Note: the PDK is modified. The flow below ran on IHP SG13G2 with a modified .lib file, in which the cells' delays, pin capacitances and power were randomly rescaled. The results are therefore not those of the original IHP SG13G2. The other PDK files (.lef, .gds, wire RC) are unchanged.

--- src/rtl/multicycle_ctrl.sv ---
// -----------------------------------------------------------------------------
// multicycle_ctrl
//
// Main control FSM for the 16-bit multicycle processor. One instruction at a
// time is sequenced through fetch, decode, execute, memory and writeback, and
// every datapath select line and storage enable is driven from here.
//
// Ports
//   clk        in   rising-edge clock
//   reset      in   synchronous, active-high; next state is FETCH
//   opcode     in   [3:0] instr[15:12] from the IR register
//   zero       in   ALU zero flag, qualifies the BEQ PC load
//   mem_ready  in   memory finishes the current read/write this cycle
//   pc_en      out  PC load (branch condition already folded in)
//   ir_write   out  IR load
//   i_or_d     out  memory address: 0 = PC, 1 = ALUOut
//   mem_read   out  memory read request (held while waiting)
//   mem_write  out  memory write request (held while waiting)
//   reg_write  out  register-file write
//   reg_dst    out  write register: 0 = rd field, 1 = {2'b11, d1}
//   mem_to_reg out  write data: 0 = ALUOut, 1 = MDR
//   alu_src_a  out  0 = PC, 1 = register A
//   alu_src_b  out  [1:0] 00 = B, 01 = 2, 10 = ext imm, 11 = ext imm << 1
//   alu_op     out  [1:0] 00 = add, 01 = sub, 10 = function from opcode
//   pc_src     out  0 = ALU result, 1 = ALUOut
//   rd1_sel    out  [1:0] read-register-1 mux select (from opcode)
//   imm_sel    out  [1:0] 00 = zext8, 01 = sext8, 10 = sext12 (from opcode)
//   halted     out  FSM is parked in HALT
//   state      out  [3:0] current state encoding, for debug
//
// Structure: the state register and a registered copy of that state's Moore
// control word are updated together in one clocked block. The registered word
// is then qualified combinationally by mem_ready (FETCH loads), zero (BRANCH
// PC load) and reset (all enables forced low while reset is high).
// -----------------------------------------------------------------------------
module multicycle_ctrl #(
  parameter logic [3:0] HALT_OPCODE = 4'b1111
) (
  input  logic       clk,
  input  logic       reset,
  input  logic [3:0] opcode,
  input  logic       zero,
  input  logic       mem_ready,
  output logic       pc_en,
  output logic       ir_write,
  output logic       i_or_d,
  output logic       mem_read,
  output logic       mem_write,
  output logic       reg_write,
  output logic       reg_dst,
  output logic       mem_to_reg,
  output logic       alu_src_a,
  output logic [1:0] alu_src_b,
  output logic [1:0] alu_op,
  output logic       pc_src,
  output logic [1:0] rd1_sel,
  output logic [1:0] imm_sel,
  output logic       halted,
  output logic [3:0] state
);

  typedef enum logic [3:0] {
    FETCH    = 4'd0,
    DECODE   = 4'd1,
    MEM_ADDR = 4'd2,
    MEM_RD   = 4'd3,
    MEM_WB   = 4'd4,
    MEM_WR   = 4'd5,
    EXEC_R   = 4'd6,
    WB_R     = 4'd7,
    EXEC_I   = 4'd8,
    WB_I     = 4'd9,
    BRANCH   = 4'd10,
    JUMP     = 4'd11,
    HALT     = 4'd12
  } state_t;

  typedef enum logic [2:0] {
    CLS_R,
    CLS_I,
    CLS_LW,
    CLS_SW,
    CLS_BEQ,
    CLS_J,
    CLS_HALT
  } op_class_t;

  // Moore control word for one state. The in_* flags mark the states whose
  // enables need a same-cycle qualifier from an input.
  typedef struct packed {
    logic       pc_en;
    logic       ir_write;
    logic       i_or_d;
    logic       mem_read;
    logic       mem_write;
    logic       reg_write;
    logic       mem_to_reg;
    logic       alu_src_a;
    logic [1:0] alu_src_b;
    logic [1:0] alu_op;
    logic       pc_src;
    logic       halted;
    logic       in_fetch;
    logic       in_branch;
    logic       in_wb_i;
  } ctrl_t;

  // ---------------------------------------------------------------------------
  // Opcode classification
  // ---------------------------------------------------------------------------
  function automatic op_class_t classify(input logic [3:0] op);
    op_class_t cls;
    cls = CLS_HALT;
    if (op != HALT_OPCODE) begin
      case (op)
        4'b0000, 4'b0110, 4'b0111, 4'b1001, 4'b1101:          cls = CLS_R;
        4'b0001, 4'b0010, 4'b0100, 4'b0101, 4'b1010, 4'b1110: cls = CLS_I;
        4'b1000: cls = CLS_LW;
        4'b1011: cls = CLS_SW;
        4'b1100: cls = CLS_BEQ;
        4'b0011: cls = CLS_J;
        default: cls = CLS_HALT;
      endcase
    end
    return cls;
  endfunction

  // ---------------------------------------------------------------------------
  // Next-state function
  // ---------------------------------------------------------------------------
  function automatic state_t next_state_of(input state_t    cur,
                                           input op_class_t cls,
                                           input logic      rdy);
    state_t nxt;
    // NOTE: every variable gets a value before any branch, so no path through
    // the case leaves it unassigned; in combinational code that is what keeps
    // synthesis from inferring a latch.
    nxt = FETCH;
    case (cur)
      FETCH:    nxt = rdy ? DECODE : FETCH;
      DECODE: begin
        case (cls)
          CLS_LW, CLS_SW: nxt = MEM_ADDR;
          CLS_R:          nxt = EXEC_R;
          CLS_I:          nxt = EXEC_I;
          CLS_BEQ:        nxt = BRANCH;
          CLS_J:          nxt = JUMP;
          default:        nxt = HALT;
        endcase
      end
      MEM_ADDR: begin
        if (cls == CLS_LW)      nxt = MEM_RD;
        else if (cls == CLS_SW) nxt = MEM_WR;
        else                    nxt = FETCH;
      end
      MEM_RD:   nxt = rdy ? MEM_WB : MEM_RD;
      MEM_WB:   nxt = FETCH;
      MEM_WR:   nxt = rdy ? FETCH : MEM_WR;
      EXEC_R:   nxt = WB_R;
      WB_R:     nxt = FETCH;
      EXEC_I:   nxt = WB_I;
      WB_I:     nxt = FETCH;
      BRANCH:   nxt = FETCH;
      JUMP:     nxt = FETCH;
      HALT:     nxt = HALT;
      // Unused codes 13-15 recover to FETCH on the next edge.
      default:  nxt = FETCH;
    endcase
    return nxt;
  endfunction

  // ---------------------------------------------------------------------------
  // Moore decode: control word for a given state
  // ---------------------------------------------------------------------------
  function automatic ctrl_t decode(input state_t s);
    ctrl_t c;
    c = '0;
    case (s)
      FETCH: begin
        c.mem_read  = 1'b1;
        c.alu_src_b = 2'b01;      // PC + 2
        c.pc_en     = 1'b1;       // qualified by mem_ready
        c.ir_write  = 1'b1;       // qualified by mem_ready
        c.in_fetch  = 1'b1;
      end
      DECODE: begin
        c.alu_src_b = 2'b11;      // ALUOut = PC+2 + (simm8 << 1), branch target
      end
      MEM_ADDR: begin
        c.alu_src_a = 1'b1;
        c.alu_src_b = 2'b11;
      end
      MEM_RD: begin
        c.mem_read  = 1'b1;
        c.i_or_d    = 1'b1;
      end
      MEM_WB: begin
        c.reg_write  = 1'b1;
        c.mem_to_reg = 1'b1;
      end
      MEM_WR: begin
        c.mem_write = 1'b1;
        c.i_or_d    = 1'b1;
      end
      EXEC_R: begin
        c.alu_src_a = 1'b1;
        c.alu_op    = 2'b10;
      end
      WB_R: begin
        c.reg_write = 1'b1;
      end
      EXEC_I: begin
        c.alu_src_a = 1'b1;
        c.alu_src_b = 2'b10;
        c.alu_op    = 2'b10;
      end
      WB_I: begin
        c.reg_write = 1'b1;
        c.in_wb_i   = 1'b1;
      end
      BRANCH: begin
        c.alu_src_a = 1'b1;
        c.alu_op    = 2'b01;      // A - B drives the zero flag
        c.pc_src    = 1'b1;       // load the target computed in DECODE
        c.pc_en     = 1'b1;       // qualified by zero
        c.in_branch = 1'b1;
      end
      JUMP: begin
        c.alu_src_b = 2'b11;
        c.pc_en     = 1'b1;
      end
      HALT: begin
        c.halted    = 1'b1;
      end
      default: c = '0;
    endcase
    return c;
  endfunction

  // ---------------------------------------------------------------------------
  // State register and registered control word
  // ---------------------------------------------------------------------------
  state_t    cur_state;
  state_t    nxt_state;
  ctrl_t     ctrl_q;
  op_class_t op_class;

  assign op_class = classify(opcode);

  always_comb begin
    nxt_state = next_state_of(cur_state, op_class, mem_ready);
  end

  // The control word is decoded from the state being entered, so it always
  // describes cur_state and the outputs carry no decode logic after the flop.
  always_ff @(posedge clk) begin
    // NOTE: clocked state uses non-blocking assignments so every register in
    // this block samples the pre-edge values, independent of statement order.
    if (reset) begin
      cur_state <= FETCH;
      ctrl_q    <= decode(FETCH);
    end else begin
      cur_state <= nxt_state;
      ctrl_q    <= decode(nxt_state);
    end
  end

  // ---------------------------------------------------------------------------
  // Output qualification
  // ---------------------------------------------------------------------------
  // Enables are killed while reset is high so an aborted instruction leaves
  // no partial PC, IR, register or memory update behind.
  logic run;
  assign run = ~reset;

  assign pc_en     = run & ctrl_q.pc_en
                   & (~ctrl_q.in_fetch  | mem_ready)
                   & (~ctrl_q.in_branch | zero);
  assign ir_write  = run & ctrl_q.ir_write & mem_ready;
  assign mem_read  = run & ctrl_q.mem_read;
  assign mem_write = run & ctrl_q.mem_write;
  assign reg_write = run & ctrl_q.reg_write;

  assign i_or_d     = ctrl_q.i_or_d;
  assign mem_to_reg = ctrl_q.mem_to_reg;
  assign alu_src_a  = ctrl_q.alu_src_a;
  assign alu_src_b  = ctrl_q.alu_src_b;
  assign alu_op     = ctrl_q.alu_op;
  assign pc_src     = ctrl_q.pc_src;
  assign halted     = ctrl_q.halted;
  assign state      = cur_state;

  // Only I-type ALU ops 0001/0010 write the fixed {2'b11, d1} register.
  assign reg_dst = ctrl_q.in_wb_i & ((opcode == 4'b0001) | (opcode == 4'b0010));

  // Operand-select decodes depend only on the instruction in IR.
  always_comb begin
    rd1_sel = 2'b10;
    case (opcode)
      4'b0000, 4'b1001, 4'b1010, 4'b1101,
      4'b1110, 4'b0110, 4'b0111, 4'b0011: rd1_sel = 2'b00;
      4'b0001, 4'b0010:                   rd1_sel = 2'b01;
      default:                            rd1_sel = 2'b10;
    endcase
  end

  always_comb begin
    imm_sel = 2'b01;
    case (opcode)
      4'b1010, 4'b1110: imm_sel = 2'b00;
      4'b0011:          imm_sel = 2'b10;
      default:          imm_sel = 2'b01;
    endcase
  end

endmodule

--- config.mk ---
export PLATFORM = ihp-sg13g2
export DESIGN_NAME = multicycle_ctrl
export DESIGN_NICKNAME = d
export VERILOG_FILES = /design/src/rtl/multicycle_ctrl.sv
export SDC_FILE = /design/constraint.sdc
export NUM_CORES = 1
export LEC_CHECK = 0
export BUFFER_PORTS_ARGS = -buffer_cell sg13g2_buf_4
export CAP_MARGIN = 20
export CORE_ASPECT_RATIO = 1.4
export CORE_MARGIN = 24
export CORE_UTILIZATION = 26
export DETAILED_ROUTE_END_ITERATION = 10
export GPL_ROUTABILITY_DRIVEN = 0
export GPL_TIMING_DRIVEN = 0
export LIB_FILES = /design/modified/sg13g2_stdcell_typ_1p20V_25C.lib
export PLACE_DENSITY = 0.41
export SLEW_MARGIN = 15
export SYNTH_ARGS = -nofsm -noshare
export SYNTH_HDL_FRONTEND = slang
export SYNTH_SLANG_ARGS = --single-unit
--- constraint.sdc ---
create_clock -name clk -period 2.56 [get_ports clk]
set_input_delay 0.128 -clock clk [delete_from_list [all_inputs] [get_ports clk]]
set_output_delay 0.128 -clock clk [all_outputs]
set_load 0.05 [all_outputs]
--- ihp-sg13g2_excerpts/config.mk ---
# Some lines of ihp-sg13g2/config.mk
# The design's config.mk overrides what is set with ?=.
export DONT_USE_CELLS += \
sg13g2_lgcp_1 \
sg13g2_sighold \
sg13g2_slgcp_1 \
sg13g2_dfrbp_2
export CORE_MARGIN ?= 17.5
export PLACE_DENSITY ?= 0.65
export MIN_ROUTING_LAYER    ?= Metal2
export MAX_ROUTING_LAYER    ?= Metal5
--- ihp-sg13g2_excerpts/tech.lef ---
# Some lines of ihp-sg13g2/lef/sg13g2_tech.lef
LAYER Metal1
  TYPE ROUTING ;
  DIRECTION HORIZONTAL ;
  PITCH 0.42 ;
  WIDTH 0.16 ;
END Metal1
LAYER Metal2
  TYPE ROUTING ;
  DIRECTION VERTICAL ;
  PITCH 0.48 ;
  WIDTH 0.20 ;
END Metal2
LAYER Metal3
  TYPE ROUTING ;
  DIRECTION HORIZONTAL ;
  PITCH 0.42 ;
  WIDTH 0.20 ;
END Metal3
LAYER Metal4
  TYPE ROUTING ;
  DIRECTION VERTICAL ;
  PITCH 0.48 ;
  WIDTH 0.20 ;
END Metal4
LAYER Metal5
  TYPE ROUTING ;
  DIRECTION HORIZONTAL ;
  PITCH 0.42 ;
  WIDTH 0.20 ;
END Metal5
# Some lines of ihp-sg13g2/lef/sg13g2_stdcell.lef
SITE CoreSite
  CLASS CORE ;
  SIZE 0.48 BY 3.78 ;
END CoreSite
--- ihp-sg13g2_excerpts/setRC.tcl ---
# Some lines of ihp-sg13g2/setRC.tcl
# kohm/um and pF/um, for estimates until the routed wires are extracted.
set_layer_rc -layer Metal2 -resistance 2.53519E-03 -capacitance 1.69121E-04
set_layer_rc -layer Metal3 -resistance 1.54329E-03 -capacitance 1.82832E-04
set_layer_rc -layer Metal4 -resistance 6.31424E-04 -capacitance 1.66454E-04
set_layer_rc -layer Metal5 -resistance 6.84051E-04 -capacitance 8.57431E-05
set_wire_rc -signal -resistance 2.07259E-03 -capacitance 1.73072E-04
set_wire_rc -clock -resistance 2.48603E-03 -capacitance 1.44812E-04
--- ihp-sg13g2_excerpts/modified/cells.lib ---
/* modified .lib (not the original values) */
/* An excerpt, not the whole library; the values are the modified ones that the flow read. Cells:
   for some kinds of gate, the type with the most total area after synthesis of the first run. Some
   cells of the worst setup path after synthesis of the first run are included. Some of that path's
   arcs have their delay table, with only the index points near the path's slews and loads. Of an
   arc's conditions, only those that set its delay on the path are kept. Further tables are
   examples, with their first few index points only. Other cells, attributes and tables are omitted.
   */
/* /design/modified/sg13g2_stdcell_typ_1p20V_25C.lib (modified) */
library (sg13g2_stdcell_typ_1p20V_25C) {
  delay_model : table_lookup;
  capacitive_load_unit (1,pf);
  leakage_power_unit : "1pW";
  time_unit : "1ns";
  voltage_unit : "1V";
  input_threshold_pct_fall : 50;
  input_threshold_pct_rise : 50;
  nom_voltage : 1.2;
  output_threshold_pct_fall : 50;
  output_threshold_pct_rise : 50;
  slew_lower_threshold_pct_fall : 20;
  slew_lower_threshold_pct_rise : 20;
  slew_upper_threshold_pct_fall : 80;
  slew_upper_threshold_pct_rise : 80;
  power_lut_template (POWER_7x7ds1) {
    variable_1 : input_transition_time;
    variable_2 : total_output_net_capacitance;
  }
  lu_table_template (TIMING_DELAY_7x7ds1) {
    variable_1 : input_net_transition;
    variable_2 : total_output_net_capacitance;
  }
  power_lut_template (passive_POWER_7x1ds1) {
    variable_1 : input_transition_time;
  }
  cell (sg13g2_a21o_1) {
    area : 12.7008;
    cell_leakage_power : 182.04;
    pin (X) {
      direction : "output";
      function : "((A1*A2)+B1)";
      timing () {
        related_pin : "A1";
        timing_sense : positive_unate;
        timing_type : combinational;
        cell_rise (TIMING_DELAY_7x7ds1) {
          index_1 ("0.0186, 0.0966, 0.174");
          index_2 ("0.001, 0.0234, 0.039");
          values ( \
            "0.0823841, 0.154489, 0.199382", \
            "0.118976, 0.191208, 0.23608", \
            "0.144908, 0.218286, 0.263193" \
          );
        }
      }
    }
    pin (A1) {
      direction : "input";
      capacitance : 0.00244582;
    }
    pin (A2) {
      direction : "input";
      capacitance : 0.00252661;
    }
    pin (B1) {
      direction : "input";
      capacitance : 0.00236847;
    }
  }
  cell (sg13g2_and2_1) {
    area : 9.072;
    cell_leakage_power : 236.689;
    pin (X) {
      direction : "output";
      function : "(A*B)";
      timing () {
        related_pin : "A";
        timing_sense : positive_unate;
        timing_type : combinational;
        cell_rise (TIMING_DELAY_7x7ds1) {
          index_1 ("0.0186, 0.0966, 0.174");
          index_2 ("0.001, 0.0234");
          values ( \
            "0.0702754, 0.143187", \
            "0.104396, 0.17834", \
            "0.126788, 0.201607" \
          );
        }
      }
    }
    pin (A) {
      direction : "input";
      capacitance : 0.00233916;
    }
    pin (B) {
      direction : "input";
      capacitance : 0.00233323;
    }
  }
  cell (sg13g2_buf_8) {
    area : 23.5872;
    cell_leakage_power : 824.301;
    pin (X) {
      direction : "output";
      function : "A";
      timing () {
        related_pin : "A";
        timing_sense : positive_unate;
        timing_type : combinational;
        cell_rise (TIMING_DELAY_7x7ds1) {
          index_1 ("0.0186, 0.0966");
          index_2 ("0.001, 0.1872, 0.312");
          values ( \
            "0.0938623, 0.216234, 0.289931", \
            "0.15738, 0.281728, 0.355174" \
          );
        }
      }
      internal_power () {
        related_pin : "A";
        rise_power (POWER_7x7ds1) {
          index_1 ("0.0186, 0.0966, 0.174");
          index_2 ("0.001, 0.1872");
          values ( \
            "0.0557281, 0.0621016", \
            "0.0546303, 0.0590405", \
            "0.0553163, 0.0581175" \
          );
        }
      }
    }
    pin (A) {
      direction : "input";
      capacitance : 0.00625302;
    }
  }
  cell (sg13g2_dfrbpq_1) {
    area : 48.9888;
    cell_leakage_power : 581.988;
    pin (Q) {
      direction : "output";
      function : "IQ";
      timing () {
        related_pin : "CLK";
        timing_sense : non_unate;
        timing_type : rising_edge;
        cell_rise (TIMING_DELAY_7x7ds1) {
          index_1 ("0.0186, 0.0966");
          index_2 ("0.0234, 0.039, 0.0648");
          values ( \
            "0.330118, 0.394659, 0.501746", \
            "0.386956, 0.45167, 0.558223" \
          );
        }
      }
    }
    pin (CLK) {
      direction : "input";
      capacitance : 0.00304665;
      internal_power () {
        rise_power (passive_POWER_7x1ds1) {
          index_1 ("0.0186, 0.0966");
          values ( \
            "0.0110468, 0.0106605" \
          );
        }
      }
    }
    pin (D) {
      direction : "input";
      capacitance : 0.00156158;
    }
    pin (RESET_B) {
      direction : "input";
      capacitance : 0.00559533;
    }
    ff (IQ,IQN) {
      clear : "RESET_B'";
      clocked_on : "CLK";
      next_state : "D";
    }
  }
  cell (sg13g2_inv_1) {
    area : 5.4432;
    cell_leakage_power : 73.0837;
    pin (Y) {
      direction : "output";
      function : "!(A)";
      timing () {
        related_pin : "A";
        timing_sense : negative_unate;
        timing_type : combinational;
        cell_rise (TIMING_DELAY_7x7ds1) {
          index_1 ("0.0186, 0.0966");
          index_2 ("0.001, 0.0234, 0.039");
          values ( \
            "0.03496, 0.144325, 0.217833", \
            "0.0677168, 0.216544, 0.292981" \
          );
        }
      }
    }
    pin (A) {
      direction : "input";
      capacitance : 0.00263805;
    }
  }
  cell (sg13g2_mux2_1) {
    area : 18.144;
    cell_leakage_power : 322.704;
    pin (X) {
      direction : "output";
      function : "(!S*A0)+(S*A1)";
      timing () {
        related_pin : "S";
        timing_sense : negative_unate;
        timing_type : combinational;
        when : "(A0 * !A1)";
        cell_fall (TIMING_DELAY_7x7ds1) {
          index_1 ("0.174, 0.3294, 0.6408");
          index_2 ("0.001, 0.0234, 0.039");
          values ( \
            "0.257044, 0.344673, 0.393083", \
            "0.29763, 0.385385, 0.433661", \
            "0.356995, 0.444781, 0.493184" \
          );
        }
      }
    }
    pin (A0) {
      direction : "input";
      capacitance : 0.00283616;
    }
    pin (A1) {
      direction : "input";
      capacitance : 0.0029423;
    }
    pin (S) {
      direction : "input";
      capacitance : 0.00515132;
    }
  }
  cell (sg13g2_nand2_1) {
    area : 7.2576;
    cell_leakage_power : 95.0574;
    pin (Y) {
      direction : "output";
      function : "!(A*B)";
      timing () {
        related_pin : "A";
        timing_sense : negative_unate;
        timing_type : combinational;
        cell_rise (TIMING_DELAY_7x7ds1) {
          index_1 ("0.0186, 0.0966, 0.174");
          index_2 ("0.001, 0.0234, 0.039");
          values ( \
            "0.0256713, 0.0981521, 0.147008", \
            "0.0493873, 0.14635, 0.196949", \
            "0.0612226, 0.184538, 0.24118" \
          );
        }
      }
    }
    pin (A) {
      direction : "input";
      capacitance : 0.00230874;
    }
    pin (B) {
      direction : "input";
      capacitance : 0.0023825;
    }
  }
  cell (sg13g2_nor2_1) {
    area : 7.2576;
    cell_leakage_power : 97.8497;
    pin (Y) {
      direction : "output";
      function : "!(A+B)";
      internal_power () {
        related_pin : "B";
        rise_power (POWER_7x7ds1) {
          index_1 ("0.0186, 0.0966");
          index_2 ("0.001, 0.0234, 0.039");
          values ( \
            "0.00294143, 0.0034916, 0.0034949", \
            "0.00283158, 0.00315806, 0.00320483" \
          );
        }
      }
    }
    pin (A) {
      direction : "input";
      capacitance : 0.00297987;
    }
    pin (B) {
      direction : "input";
      capacitance : 0.00286068;
    }
  }
  cell (sg13g2_nor3_2) {
    area : 16.3296;
    pin (Y) {
      direction : "output";
      function : "!(A+B+C)";
      timing () {
        related_pin : "B";
        timing_sense : negative_unate;
        timing_type : combinational;
        cell_rise (TIMING_DELAY_7x7ds1) {
          index_1 ("0.0966, 0.174");
          index_2 ("0.001, 0.0468");
          values ( \
            "0.0945982, 0.316397", \
            "0.110033, 0.344156" \
          );
        }
      }
    }
    pin (A) {
      direction : "input";
      capacitance : 0.0056445;
    }
    pin (B) {
      direction : "input";
      capacitance : 0.00563676;
    }
    pin (C) {
      direction : "input";
      capacitance : 0.00546041;
    }
  }
  cell (sg13g2_o21ai_1) {
    area : 9.072;
    cell_leakage_power : 141.837;
    pin (Y) {
      direction : "output";
      function : "!((A1+A2)*B1)";
      timing () {
        related_pin : "B1";
        timing_sense : negative_unate;
        timing_type : combinational;
        when : "(!A1 * A2)";
        cell_fall (TIMING_DELAY_7x7ds1) {
          index_1 ("0.0186, 0.0966");
          index_2 ("0.001, 0.0234");
          values ( \
            "0.0430508, 0.176844", \
            "0.0723594, 0.232516" \
          );
        }
      }
    }
    pin (A1) {
      direction : "input";
      capacitance : 0.0028321;
    }
    pin (A2) {
      direction : "input";
      capacitance : 0.0028061;
    }
    pin (B1) {
      direction : "input";
      capacitance : 0.00269609;
    }
  }
  cell (sg13g2_or2_1) {
    area : 9.072;
    cell_leakage_power : 261.961;
    pin (X) {
      direction : "output";
      function : "(A+B)";
      timing () {
        related_pin : "B";
        timing_sense : positive_unate;
        timing_type : combinational;
        cell_rise (TIMING_DELAY_7x7ds1) {
          index_1 ("0.0186, 0.0966");
          index_2 ("0.001, 0.0234");
          values ( \
            "0.0683698, 0.154339", \
            "0.113138, 0.20002" \
          );
        }
      }
    }
    pin (A) {
      direction : "input";
      capacitance : 0.00237;
    }
    pin (B) {
      direction : "input";
      capacitance : 0.00220524;
    }
  }
  cell (sg13g2_tiehi) {
    area : 7.2576;
    cell_leakage_power : 109.745;
    pin (L_HI) {
      direction : "output";
      function : "1";
    }
  }
  cell (sg13g2_xnor2_1) {
    area : 14.5152;
    cell_leakage_power : 370.057;
    pin (Y) {
      direction : "output";
      function : "!(A^B)";
      timing () {
        related_pin : "A";
        timing_sense : non_unate;
        timing_type : combinational;
        cell_rise (TIMING_DELAY_7x7ds1) {
          index_1 ("0.0186, 0.0966");
          index_2 ("0.001, 0.0234, 0.039");
          values ( \
            "0.0663632, 0.227426, 0.337143", \
            "0.0999641, 0.266671, 0.376832" \
          );
        }
      }
    }
    pin (A) {
      direction : "input";
      capacitance : 0.0047223;
    }
    pin (B) {
      direction : "input";
      capacitance : 0.00427418;
    }
  }
}
Results with the modified .lib:
Yosys cells after proc, flatten, opt, wreduce, memory -nomap -nowiden
Memory sizes are Yosys's and may differ from the RTL's.
Cells that the tools add are included.
{"block": "word_totals", "n_memories": 2, "mem_bits_ro": 80, "output_inout_bits": 23, "word_cells": 95, "reg_bits": 19, "input_bits": 8}
{"block": "op_classes", "eq_ne": 30, "reduce_logical": 12, "n_bitwise": 15, "muxes": 22}
{"name": "(name not given)", "depth": 16, "width": 3, "rd": 1, "rd_ports_with_merged_regs": 0, "wr": 0, "line": "115", "text": "case (op)"}
{"name": "(name not given)", "depth": 16, "width": 2, "rd": 1, "rd_ports_with_merged_regs": 0, "wr": 0, "line": "299", "text": "case (opcode)"}
{"cell": "$eq 4x4->1 const B", "n": 9}
{"cell": "$pmux 4 s8", "n": 1}
{"cell": "$eq 4x2->1 const B", "n": 6}
{"cell": "$eq 4x3->1 const B", "n": 6}
{"cell": "$pmux 4 s5", "n": 1}
{"cell": "$mux 3", "n": 5}
{"cell": "$eq 4x1->1 const B", "n": 3}
{"cell": "$mux 1", "n": 12}
{"cell": "$reduce_or 2->1", "n": 5}
{"cell": "$and 1x1->1", "n": 9}
{"cell": "$reduce_or 3->1", "n": 3}
{"cell": "$logic_not 4->1", "n": 2}
{"cell": "$pmux 2 s2", "n": 2}
{"cell": "$eq 3x2->1 const B", "n": 2}
{"cell": "$eq 3x3->1 const B", "n": 2}
{"cell": "$pmux 2 s3", "n": 1}
{"cell": "$ne 4x4->1 const B", "n": 1}
{"cell": "$reduce_or 4->1", "n": 1}
{"cell": "$eq 3x1->1 const B", "n": 1}
{"cell": "$logic_not 3->1", "n": 1}
{"cell": "$not 1->1", "n": 3}
{"cell": "$or 1x1->1", "n": 3}

Logic depth before layout (Yosys ltp)
Gate-level depths: netlist of the first run.
{"block": "depth", "depth_word": 9, "ltp_mapped": 8}

Least setup slack after synthesis of the first run
Ideal clock, no wire load.
{"block": "synth_path", "kind": "register -> register", "from": "register cur_state[2] (netlist: state[2])", "to": "register ctrl_q (netlist bit alu_op[1])", "arrival_time_ps": 1765, "setup_slack_ps": 616, "synth_period_minus_slack_ps": 1944, "t_required_ps": 2381, "setup_time_ps": 179, "path_buffers": 2, "path_stages_with_launch": 9, "cell_sequence": "dfrbpq_1 > buf_16 > or2_1 > buf_8 > or4_1 > o21ai_1 > nor3_2 > mux2_1 > nor2_2"}
{"block": "synth_between", "elab_chain_cells": 5}
{"element": "start: declaration", "line": "243", "text": "state_t cur_state;"}
{"element": "start signal: assignment", "line": "263", "text": "cur_state <= nxt_state;"}
{"element": "$eq 4x4->1 (tied with other cells)", "line": "139", "text": "case (cur)"}
{"element": "$pmux 4 s8 (*)", "line": "139"}
{"element": "$eq 4x4->1 or $eq 4x3->1 (tied branches)", "line": "178", "text": "case (s)"}
{"element": "$reduce_or 2->1 (no line)"}
{"element": "$pmux 2 s2 (*)", "line": "178"}
{"element": "end signal: assignment", "line": "261", "text": "ctrl_q <= decode(FETCH);"}
{"element": "end signal: assignment", "line": "264", "text": "ctrl_q <= decode(nxt_state);"}
{"element": "end: declaration", "line": "245", "text": "ctrl_t ctrl_q;"}
Every way passes the cells marked *; elsewhere a longest branch is shown, timed or not.
A chain may end at the register's enable or synchronous reset.

Worst setup path in the final report of the first run
{"block": "layout_path", "from": "register cur_state[1] (netlist: state[1])", "to": "register ctrl_q[16] (netlist bit)"}
{"block": "layout_between", "elab_chain_cells": 5}
{"element": "$eq 4x4->1 (tied with other cells)", "line": "139"}
{"element": "$pmux 4 s8 (*)", "line": "139"}
{"element": "$eq 4x4->1 or $logic_not 4->1 (tied branches)", "line": "178"}
{"element": "$reduce_or 3->1 (no line) (*)"}
{"element": "$mux 1 (*)", "line": "178"}
Marks and branches as above.

Cells and area after synthesis of the first run, for the excerpt's cell types
{"cell_type": "dfrbpq_1", "n": 19, "total_area_um2": 930.8}
{"cell_type": "nor2_1", "n": 16, "total_area_um2": 116.1}
{"cell_type": "buf_8", "n": 4, "total_area_um2": 94.3}
{"cell_type": "o21ai_1", "n": 8, "total_area_um2": 72.6}
{"cell_type": "nand2_1", "n": 9, "total_area_um2": 65.3}
{"cell_type": "and2_1", "n": 5, "total_area_um2": 45.4}
{"cell_type": "xnor2_1", "n": 3, "total_area_um2": 43.5}
{"cell_type": "a21o_1", "n": 3, "total_area_um2": 38.1}
{"cell_type": "inv_1", "n": 6, "total_area_um2": 32.7}
{"cell_type": "or2_1", "n": 3, "total_area_um2": 27.2}
{"cell_type": "mux2_1", "n": 1, "total_area_um2": 18.1}
{"cell_type": "nor3_2", "n": 1, "total_area_um2": 16.3}
{"cell_type": "tiehi", "n": 1, "total_area_um2": 7.3}
{"cell_type": "other types (21)", "n": 66, "total_area_um2": 720.2}
{"cell_type": "all cells", "n": 145, "total_area_um2": 2228.0}

Cell delays on the worst setup path before layout of the first run
Ideal clock, no wire load.
{"block": "synth_path_start", "kind": "register -> register", "launch_clock_arrival_ns": 0.0000}
{"cell_type": "dfrbpq_1", "pins": "CLK->Q", "edges": "rise->rise", "in_slew_ns": 0.0000, "load_cap_pF": 0.0627, "cell_delay_ns": 0.4794}
{"cell_type": "buf_16", "pins": "A->X", "edges": "rise->rise", "in_slew_ns": 0.3880, "load_cap_pF": 0.0203, "cell_delay_ns": 0.2806}
{"cell_type": "or2_1", "pins": "B->X", "edges": "rise->rise", "in_slew_ns": 0.0611, "load_cap_pF": 0.0064, "cell_delay_ns": 0.1134}
{"cell_type": "buf_8", "pins": "A->X", "edges": "rise->rise", "in_slew_ns": 0.0496, "load_cap_pF": 0.0170, "cell_delay_ns": 0.1296}
{"cell_type": "or4_1", "pins": "B->X", "edges": "rise->rise", "in_slew_ns": 0.0395, "load_cap_pF": 0.0028, "cell_delay_ns": 0.1091}
{"cell_type": "o21ai_1", "pins": "B1->Y", "edges": "rise->fall", "in_slew_ns": 0.0349, "load_cap_pF": 0.0099, "cell_delay_ns": 0.1044}
{"cell_type": "nor3_2", "pins": "B->Y", "edges": "fall->rise", "in_slew_ns": 0.1123, "load_cap_pF": 0.0257, "cell_delay_ns": 0.2186}
{"cell_type": "mux2_1", "pins": "S->X", "edges": "rise->fall", "in_slew_ns": 0.2104, "load_cap_pF": 0.0054, "cell_delay_ns": 0.2836}
{"cell_type": "nor2_2", "pins": "B->Y", "edges": "fall->rise", "in_slew_ns": 0.0586, "load_cap_pF": 0.0016, "cell_delay_ns": 0.0460}
{"block": "synth_path_end", "arrival_time_ns": 1.7647, "t_required_ns": 2.3805, "setup_slack_ns": 0.6159}

Results with the modified .lib:
==> reports/summary.md, run 1 <==
On the worst path, the slowest cell contributes a delay of 0.32 ns. The post-route worst setup slack is 0.422 ns. The count of nets after finishing was 211; the die width was 126 microns.

For the number of max-fanout violations in the final report, the log shows 0. The share of post-route cells with drive strength above 1 is 0.228, and the maximum ir drop on the vdd rail is 2.28 mV. The tool flagged a number of max-cap violations equal to 0. The logs give 567 for the number of fill cells in the layout and 0.33 ns for the source-to-sink clock delay at the later pin of the worst-skew pair. For this run, design rule violations remaining after detail routing come to 0. The tools report the standard cell core area as 8230 sq um.

In this design, the largest share of critical-path delay is due to simple AND/OR/NAND/NOR gates. Setup repair after global routing left no endpoint under its margin. Across all layers, the routed design uses 1,115 vias.

Standard cell with the maximum stage delay on the critical path: sg13g2_dfrbpq_1. The worst-case headroom to the max-slew limit is 0.837. The startpoint of the worst hold path is mem_ready.

Measured along the y axis, the die boundary spans 158 microns. The critical path launch point type is a register. By instance count, the cell type seen most on the critical path is sg13g2_o21ai_1. The share of the clock period used by the worst path was 0.835; the total setup violations reported at the end of the flow was 0. The run gives 0.00679 ns as the clock skew. The register with the most flip-flops in the final layout is ctrl_q. The slew at the pin with the worst max-slew slack was 0.409 ns. The run gives 2.25 ns as the arrival time of the worst setup path. The worst flop-to-flop path startpoint is state[1]$_SDFF_PP0_. The shortest period the worst path allows works out to 2.14 ns. Clock-pin slew was measured on the worst setup and hold paths at 0.07 ns. Critical path buffer and inverter count: 2. The run finished with clean final reports. The classification of the worst setup path is reg2reg. Total of buffers placed on input and output ports: 25. At the worst endpoint, the required time is 2.67 ns.

Once detail routing completed, the nets flagged for antenna violations numbered 0. The clock tree synthesis step divided the H-tree into 2 levels. The tools report the number of CTS-inserted buffers as 5.

The routed wirelength normalized by instance count was 23.5 microns. 31 I/O pins were placed. The cell area after synthesis was 2230 sq um; the iteration count of the initial detailed-routing pass was 6. The tools report the leakage power total as 628 nW. The launching element of the worst setup path was state[1]$_SDFF_PP0_. The floorplan step defined a die boundary enclosing 19,900 sq um. The tools report the total of warnings raised by yosys as 1. The tools report the cell chosen for the clock root as sg13g2_buf_4. In this run the deepest clock path goes through 2 buffers. Synthesis inferred 19 register bits. The number of flip-flops in the largest register works out to 7. The power per cell area is 310 nW/um^2, and the maximum achievable frequency is 0.468 GHz.

The average instance in the mapped netlist occupies 15.4 sq um. In the final routing, the length of wire on Metal2 measures 2.75 mm. The first global-routing pass estimated 7.38 mm of wire. The number of failing hold endpoints at the final stage was 0. The tools report the critical path endpoint category as a register. TritonCTS built the clock tree. The number of sinks on the clock net was 19. The highest signal layer in the routed design was Metal4. The logs give 0.0346 for the global-route usage over all layers and 0 ns for the final sum of negative setup slack. The growth of design area from synthesis to finish is 29.1%, and the effective utilization at floorplan is 0.271. The leftover overflow at the end of global routing is 0, and the wire length on Metal3 is 1.95 mm.

The logs give 48 microns for the wire length on Metal4 and 0 for the number of inserted diodes. The critical path goes through buf_8, buf_1, nand2b_1, or4_1, o21ai_1, nor3_2, xnor2_1, o21ai_1. After layout, the design draws a total of 890 uW. For the largest net degree at the start of global routing, the log shows 9.

The final HPWL from detailed placement is 4.05 mm, and the worst-path maximum fanout is 8. Timing analysis after detailed placement gives a worst setup slack of 0.448 ns. The number of pins exceeding their max-slew limit in the final report was 0; the number of tap instances was 0. The run gives 38 as the detailed router's first-iteration violation count.

The number of different library cells used by synthesis comes to 34. The average via count per standard cell is 5.52. The type of the worst min-delay path was in2reg.

The initial antenna violation count was 0; the number of global-route vias before repair was 1,131. For the proportion of synthesized chip area in sequential cells, the log shows 0.418. After floorplanning, the core was divided into 28 placement rows. The run gives 145 as the gate count after technology mapping.

After detailed routing, the total wire length is 4.75 mm.
==> final cells by class <==
type / instances / area [sq um] / share of cell area
Buffer: 16 / 252 / 0.0877
Clock buffer: 6 / 87.1 / 0.0303
Inverter: 6 / 32.7 / 0.0114
Multi-Input combinational cell: 103 / 1010 / 0.350
Sequential cell: 19 / 931 / 0.324
Tie cell: 19 / 138 / 0.0479
Timing Repair Buffer: 33 / 430 / 0.150
==> metal layers <==
layer,vias to the layer above,track usage
Metal1,603,-
Metal2,492,0.0940
Metal3,20,0.0501
Metal4,0,0
Metal5,-,0
==> cell usage after synthesis <==
master           number  share of area
sg13g2_dfrbpq_1      19           0.42
sg13g2_nor2_1        16          0.052
sg13g2_nand2_1        9          0.029
sg13g2_nor2b_1        9          0.037
sg13g2_o21ai_1        8          0.033
sg13g2_nor4_1         7          0.034
sg13g2_inv_1          6          0.015
sg13g2_nand3_1        6          0.024
sg13g2_nor3_1         6          0.024
sg13g2_and2_1         5          0.020
sg13g2_buf_1          5          0.016
sg13g2_nand2b_1       5          0.020
sg13g2_a21oi_1        4          0.016
sg13g2_buf_4          4          0.026
sg13g2_buf_8          4          0.042
sg13g2_a21o_1         3          0.017
sg13g2_nand3b_1       3          0.017
sg13g2_nand4_1        3          0.015
sg13g2_or2_1          3          0.012
sg13g2_xnor2_1        3          0.020
sg13g2_a221oi_1       2          0.013
sg13g2_a22oi_1        2         0.0097
sg13g2_buf_2          2         0.0081
sg13g2_and3_1         1         0.0057
sg13g2_and4_1         1         0.0065
sg13g2_and4_2         1         0.0073
sg13g2_buf_16         1          0.020
sg13g2_mux2_1         1         0.0081
sg13g2_nor2_2         1         0.0049
sg13g2_nor3_2         1         0.0073
sg13g2_or2_2          1         0.0049
sg13g2_or3_1          1         0.0057
sg13g2_or4_1          1         0.0065
sg13g2_tiehi          1         0.0033
==> placed cells by master (no fill, tap or decap), types with 2 or more instances in the layout <==
| cell type | synthesis | final |
|---|---|---|
| sg13g2_o21ai_1 | 8 | 8 |
| sg13g2_or2_1 | 3 | 3 |
| sg13g2_a22oi_1 | 2 | 2 |
| sg13g2_tiehi | 1 | 19 |
| sg13g2_buf_2 | 2 | 2 |
| sg13g2_nand4_1 | 3 | 3 |
| sg13g2_a221oi_1 | 2 | 2 |
| sg13g2_inv_1 | 6 | 6 |
| sg13g2_a21oi_1 | 4 | 4 |
| sg13g2_nor2_1 | 16 | 16 |
| sg13g2_nand2b_1 | 5 | 5 |
| sg13g2_nand2_1 | 9 | 9 |
| sg13g2_and2_1 | 5 | 5 |
| sg13g2_nor4_1 | 7 | 7 |
| sg13g2_nor3_1 | 6 | 6 |
| sg13g2_nand3_1 | 6 | 6 |
| sg13g2_buf_8 | 4 | 4 |
| sg13g2_nor2b_1 | 9 | 9 |
| sg13g2_dfrbpq_1 | 19 | 19 |
| sg13g2_xnor2_1 | 3 | 3 |
| sg13g2_buf_4 | 4 | 35 |
| sg13g2_a21o_1 | 3 | 3 |
| sg13g2_buf_1 | 5 | 12 |
| sg13g2_nand3b_1 | 3 | 3 |
==> worst register-to-register path, delay by kind of cell (launching register included) <==
family | cells | stage delay [ns]
xor+xnor | 1 | 0.18
compound gates | 2 | 0.29
simple gates | 3 | 0.72
buf+inv | 2 | 0.41
flops | 1 | 0.32
==> report_power, final <==
part / switching (mW) / total [mW] / internal (mW)
clock network: 0.0660 / 0.195 / 0.129
registers: 0.00594 / 0.439 / 0.434
logic: 0.126 / 0.255 / 0.130
total: 0.198 / 0.890 / 0.692
==> logic make-up after synthesis <==
family	after synthesis	synth area share
multiplexers	1	0.00814
AND/OR/NAND/NOR	80	0.335
AO/OA/AOI/OAI	19	0.0887
other	1	0.00326
buffers and inverters	22	0.128
XOR/XNOR	3	0.0195
flip-flops	19	0.418
==> path summary, 6_finish.rpt <==
kind	to	slack, ns	cells past startpoint
hold / removal	mem_to_reg$_SDFF_PP0_	0.20	3
setup / recovery	ctrl_q[16]$_SDFF_PP1_	0.42	8
setup reg to reg	ctrl_q[16]$_SDFF_PP1_	0.42	8
hold reg to reg	mem_to_reg$_SDFF_PP0_	0.61	3
==> what timing repair did <==
action                    CTS  global route
setup buffers               0             0
hold endpoints to repair    1             0
resized for setup           0             0
hold buffers                1             0
==> through the flow <==
step | hold WS, ns | instance area [sq um] | util | std cells
2_1_floorplan | 0.387 | 2360 | - | 163
3_3_place_gp | 0.452 | 2720 | 0.331 | 188
3_5_place_dp | 0.344 | 2770 | 0.337 | 195
4_1_cts | 0.198 | 2880 | 0.349 | 202
5_1_grt | 0.215 | 2880 | 0.349 | 202
6_report | 0.197 | 2880 | 0.349 | 202
Note: power is estimated with default switching activity, not from simulation.
==> run 2, diff against run 1 <==
Settings changed: PLACE_DENSITY 0.41 to 0.42.
Clock period 2.56 ns to 1.75 ns, I/O delays scaled along.
Results with the modified .lib:
==> reports/summary.md, run 2 (synthesized netlist as in run 1, its figures left out) <==
The area used by sequential logic in the layout was 938 sq um. After detailed routing, the Metal3 layer carries 1.99 mm of wire. Entering global routing, the biggest net connects 9 pins. The Metal2 wire length is 2.97 mm, and the routed wirelength normalized by instance count is 23.1 microns. The logs give 562 for the number of fill cells in the layout and 28 for the standard-cell row count. The required time of the critical path is 1.91 ns, and the final design area excluding fillers is 3120 sq um. The run gives 0.271 as the effective utilization at floorplan. The residual DRC count was 0. The global-route usage over all layers was 0.0363; the number of flip-flops in the largest register was 7. In this run the power density over the cells is 449 nW/um^2.

At the end of the flow, the number of nets in the layout was 228. The worst-case headroom to the max-slew limit is 0.849. The number of levels the H-tree was split into came out at 2. Setup repair after global routing could not meet its margin everywhere.

The worst path in the final design needs a cycle of 1.76 ns, including I/O delays and setup. At the pin with the least slew margin, the transition time is 0.379 ns. Based on the critical path, the design can be clocked at up to 0.568 GHz.

The worst-path maximum fanout works out to 8. For the number of failing hold endpoints at the final stage, the log shows 0. The critical path endpoint category is a register. The number of CTS-inserted buffers is 5. After detailed routing, the Metal4 layer carries 155 microns of wire. The tightest min-delay check is of the in2reg type.

The source-to-sink clock delay at the later pin of the worst-skew pair is 0.33 ns. The share of the core filled with cells in the final layout came out at 0.379. At the worst endpoint, the arrival time is 1.92 ns.

The placed instances occupy a cell area of 2790 sq um. For the maximum clock path buffer count, the log shows 2. The run gives 19 as the number of sinks on the clock net.

The run gives -0.00936 ns as the post-route worst setup slack. The die width was 126 microns; the iteration count of the initial detailed-routing pass was 4. Clock-pin slew was measured on the worst setup and hold paths at 0.07 ns. For the final routed database, the setup TNS stands at -0.00936 ns. The number of global-route vias before repair came out at 1,178. TritonCTS built the clock tree.

The cell chosen for the clock root is sg13g2_buf_4. The die covers 19,900 sq um. Share of the clock period used by the worst path: 1.01.

The repair_antennas step left the layout with diodes totalling 0. In this run the standard cell core region covers 8230 sq um. The run gives 1060 sq um as the multi-input logic area. The worst register-to-register path has a depth of 8. The area growth from synthesis to layout is 39.9%. The total setup violations reported at the end of the flow is 1. The number of pins exceeding their max-slew limit in the final report was 0; the final HPWL from detailed placement was 4.06 mm. The number of stages on the worst hold path works out to 3. The detailed router's first-iteration violation count was 35; the clock skew was 0.00669 ns. The tools report the initial antenna violation count as 0.

For the number of max-fanout violations in the final report, the log shows 0. Leaving out fill and tap cells, the most frequent cells in the layout are 34 x sg13g2_buf_4, 28 x sg13g2_buf_1, 19 x sg13g2_tiehi. The average via count per standard cell was 5.24; the number of violations of the max-capacitance limit was 0. The detailed router placed 1,157 vias in this run. The total of buffers placed on input and output ports was 25. The flow inserted 0 tap cells. The largest register by flop count is ctrl_q.

For this design the static power due to leakage is 599 nW. The final reports fail on setup timing. The critical path is of the reg2reg type.

Wires add up to 5.12 mm. The first global-routing pass estimated 7.78 mm of wire. The flow ran to the end, but the final reports show violations. Signal routing reaches up to Metal4. In this run the remaining antenna-violating nets after routing total 0. Critical path launch point type: a register. Most frequent standard cell in the layout excluding fill and tap cells: sg13g2_buf_4.

For this run the aggregate overflow at the end of global routing stands at 0. The run gives 2.54 mV as the maximum ir drop on the vdd rail. The share of post-route cells with drive strength above 1 came out at 0.281. The floorplan die height was 158 microns.

Top-level I/O count: 31.
run 2: changes by cell type in the layout (fill, tap and decap cells not counted), moves of 3 or more:
| cell | before | now |
|---|---|---|
| sg13g2_nor4_2 | 0 | 4 |
| sg13g2_buf_2 | 2 | 5 |
| sg13g2_dfrbpq_1 | 19 | 15 |
| sg13g2_dfrbpq_2 | 0 | 4 |
| sg13g2_nor4_1 | 7 | 3 |
| sg13g2_buf_1 | 12 | 28 |
run 2: timing repair:
item | 4_1_cts | 5_1_grt
pin swaps | 6 | 9
hold endpoints to repair | 1 | 0
setup endpoints to repair | 12 | 12
hold buffers | 1 | 0
setup buffers | 12 | 9
gates resized for setup | 13 | 5
run 2: power by group:
part | switching (mW) | internal, mW
Clock | 0.0994 | 0.207
Sequential | 0.0104 | 0.636
Combinational | 0.198 | 0.247
Total | 0.308 | 1.09
run 2: critical path, cell delays in order (launching register included):
cell and delay, ns:
sg13g2_dfrbpq_2 0.30, sg13g2_buf_8 0.15, sg13g2_or2_2 0.24, sg13g2_nor4_1 0.17
sg13g2_a221oi_1 0.11, sg13g2_buf_1 0.18, sg13g2_a21oi_1 0.12, sg13g2_and4_2 0.23
sg13g2_a21o_1 0.09
run 2: final timing paths:
kind | slack (ns) | endpoint | startpoint
min reg2reg | 0.62 | ctrl_q[11]$_SDFF_PP0_ | state[1]$_SDFF_PP0_
max | -0.009 | i_or_d$_SDFF_PP0_ | state[3]$_SDFF_PP0_
min | 0.16 | mem_to_reg$_SDFF_PP0_ | mem_ready
max reg2reg | -0.009 | i_or_d$_SDFF_PP0_ | state[3]$_SDFF_PP0_
run 2: routing by layer:
layer	vias up	track usage
Metal2	497	0.100
Metal4	0	0
Metal5	-	0
Metal3	20	0.0512
Metal1	640	-
run 2: area by class of cell:
| cell class | count | area share |
|---|---|---|
| multi-input cells | 103 | 0.341 |
| flip-flops and latches | 19 | 0.301 |
| repair buffers | 53 | 0.216 |
| plain buffers | 13 | 0.0541 |
| tie cells | 19 | 0.0442 |
| clock buffers | 8 | 0.0326 |
| inverters | 6 | 0.0111 |
run 2: metrics by stage:
| step | hold WS (ns) | setup WS (ns) | power, mW | instances |
|---|---|---|---|---|
| 3_5_place_dp | 0.299 | -0.362 | 1.04 | 195 |
| 4_1_cts | 0.163 | 0.00567 | 1.37 | 212 |
| 6_report | 0.163 | -0.00936 | 1.40 | 221 |
| 5_1_grt | 0.189 | -0.133 | 1.46 | 221 |
| 2_1_floorplan | 0.347 | -0.0204 | 0.921 | 163 |
| 3_3_place_gp | 0.409 | -0.0836 | 1.03 | 188 |
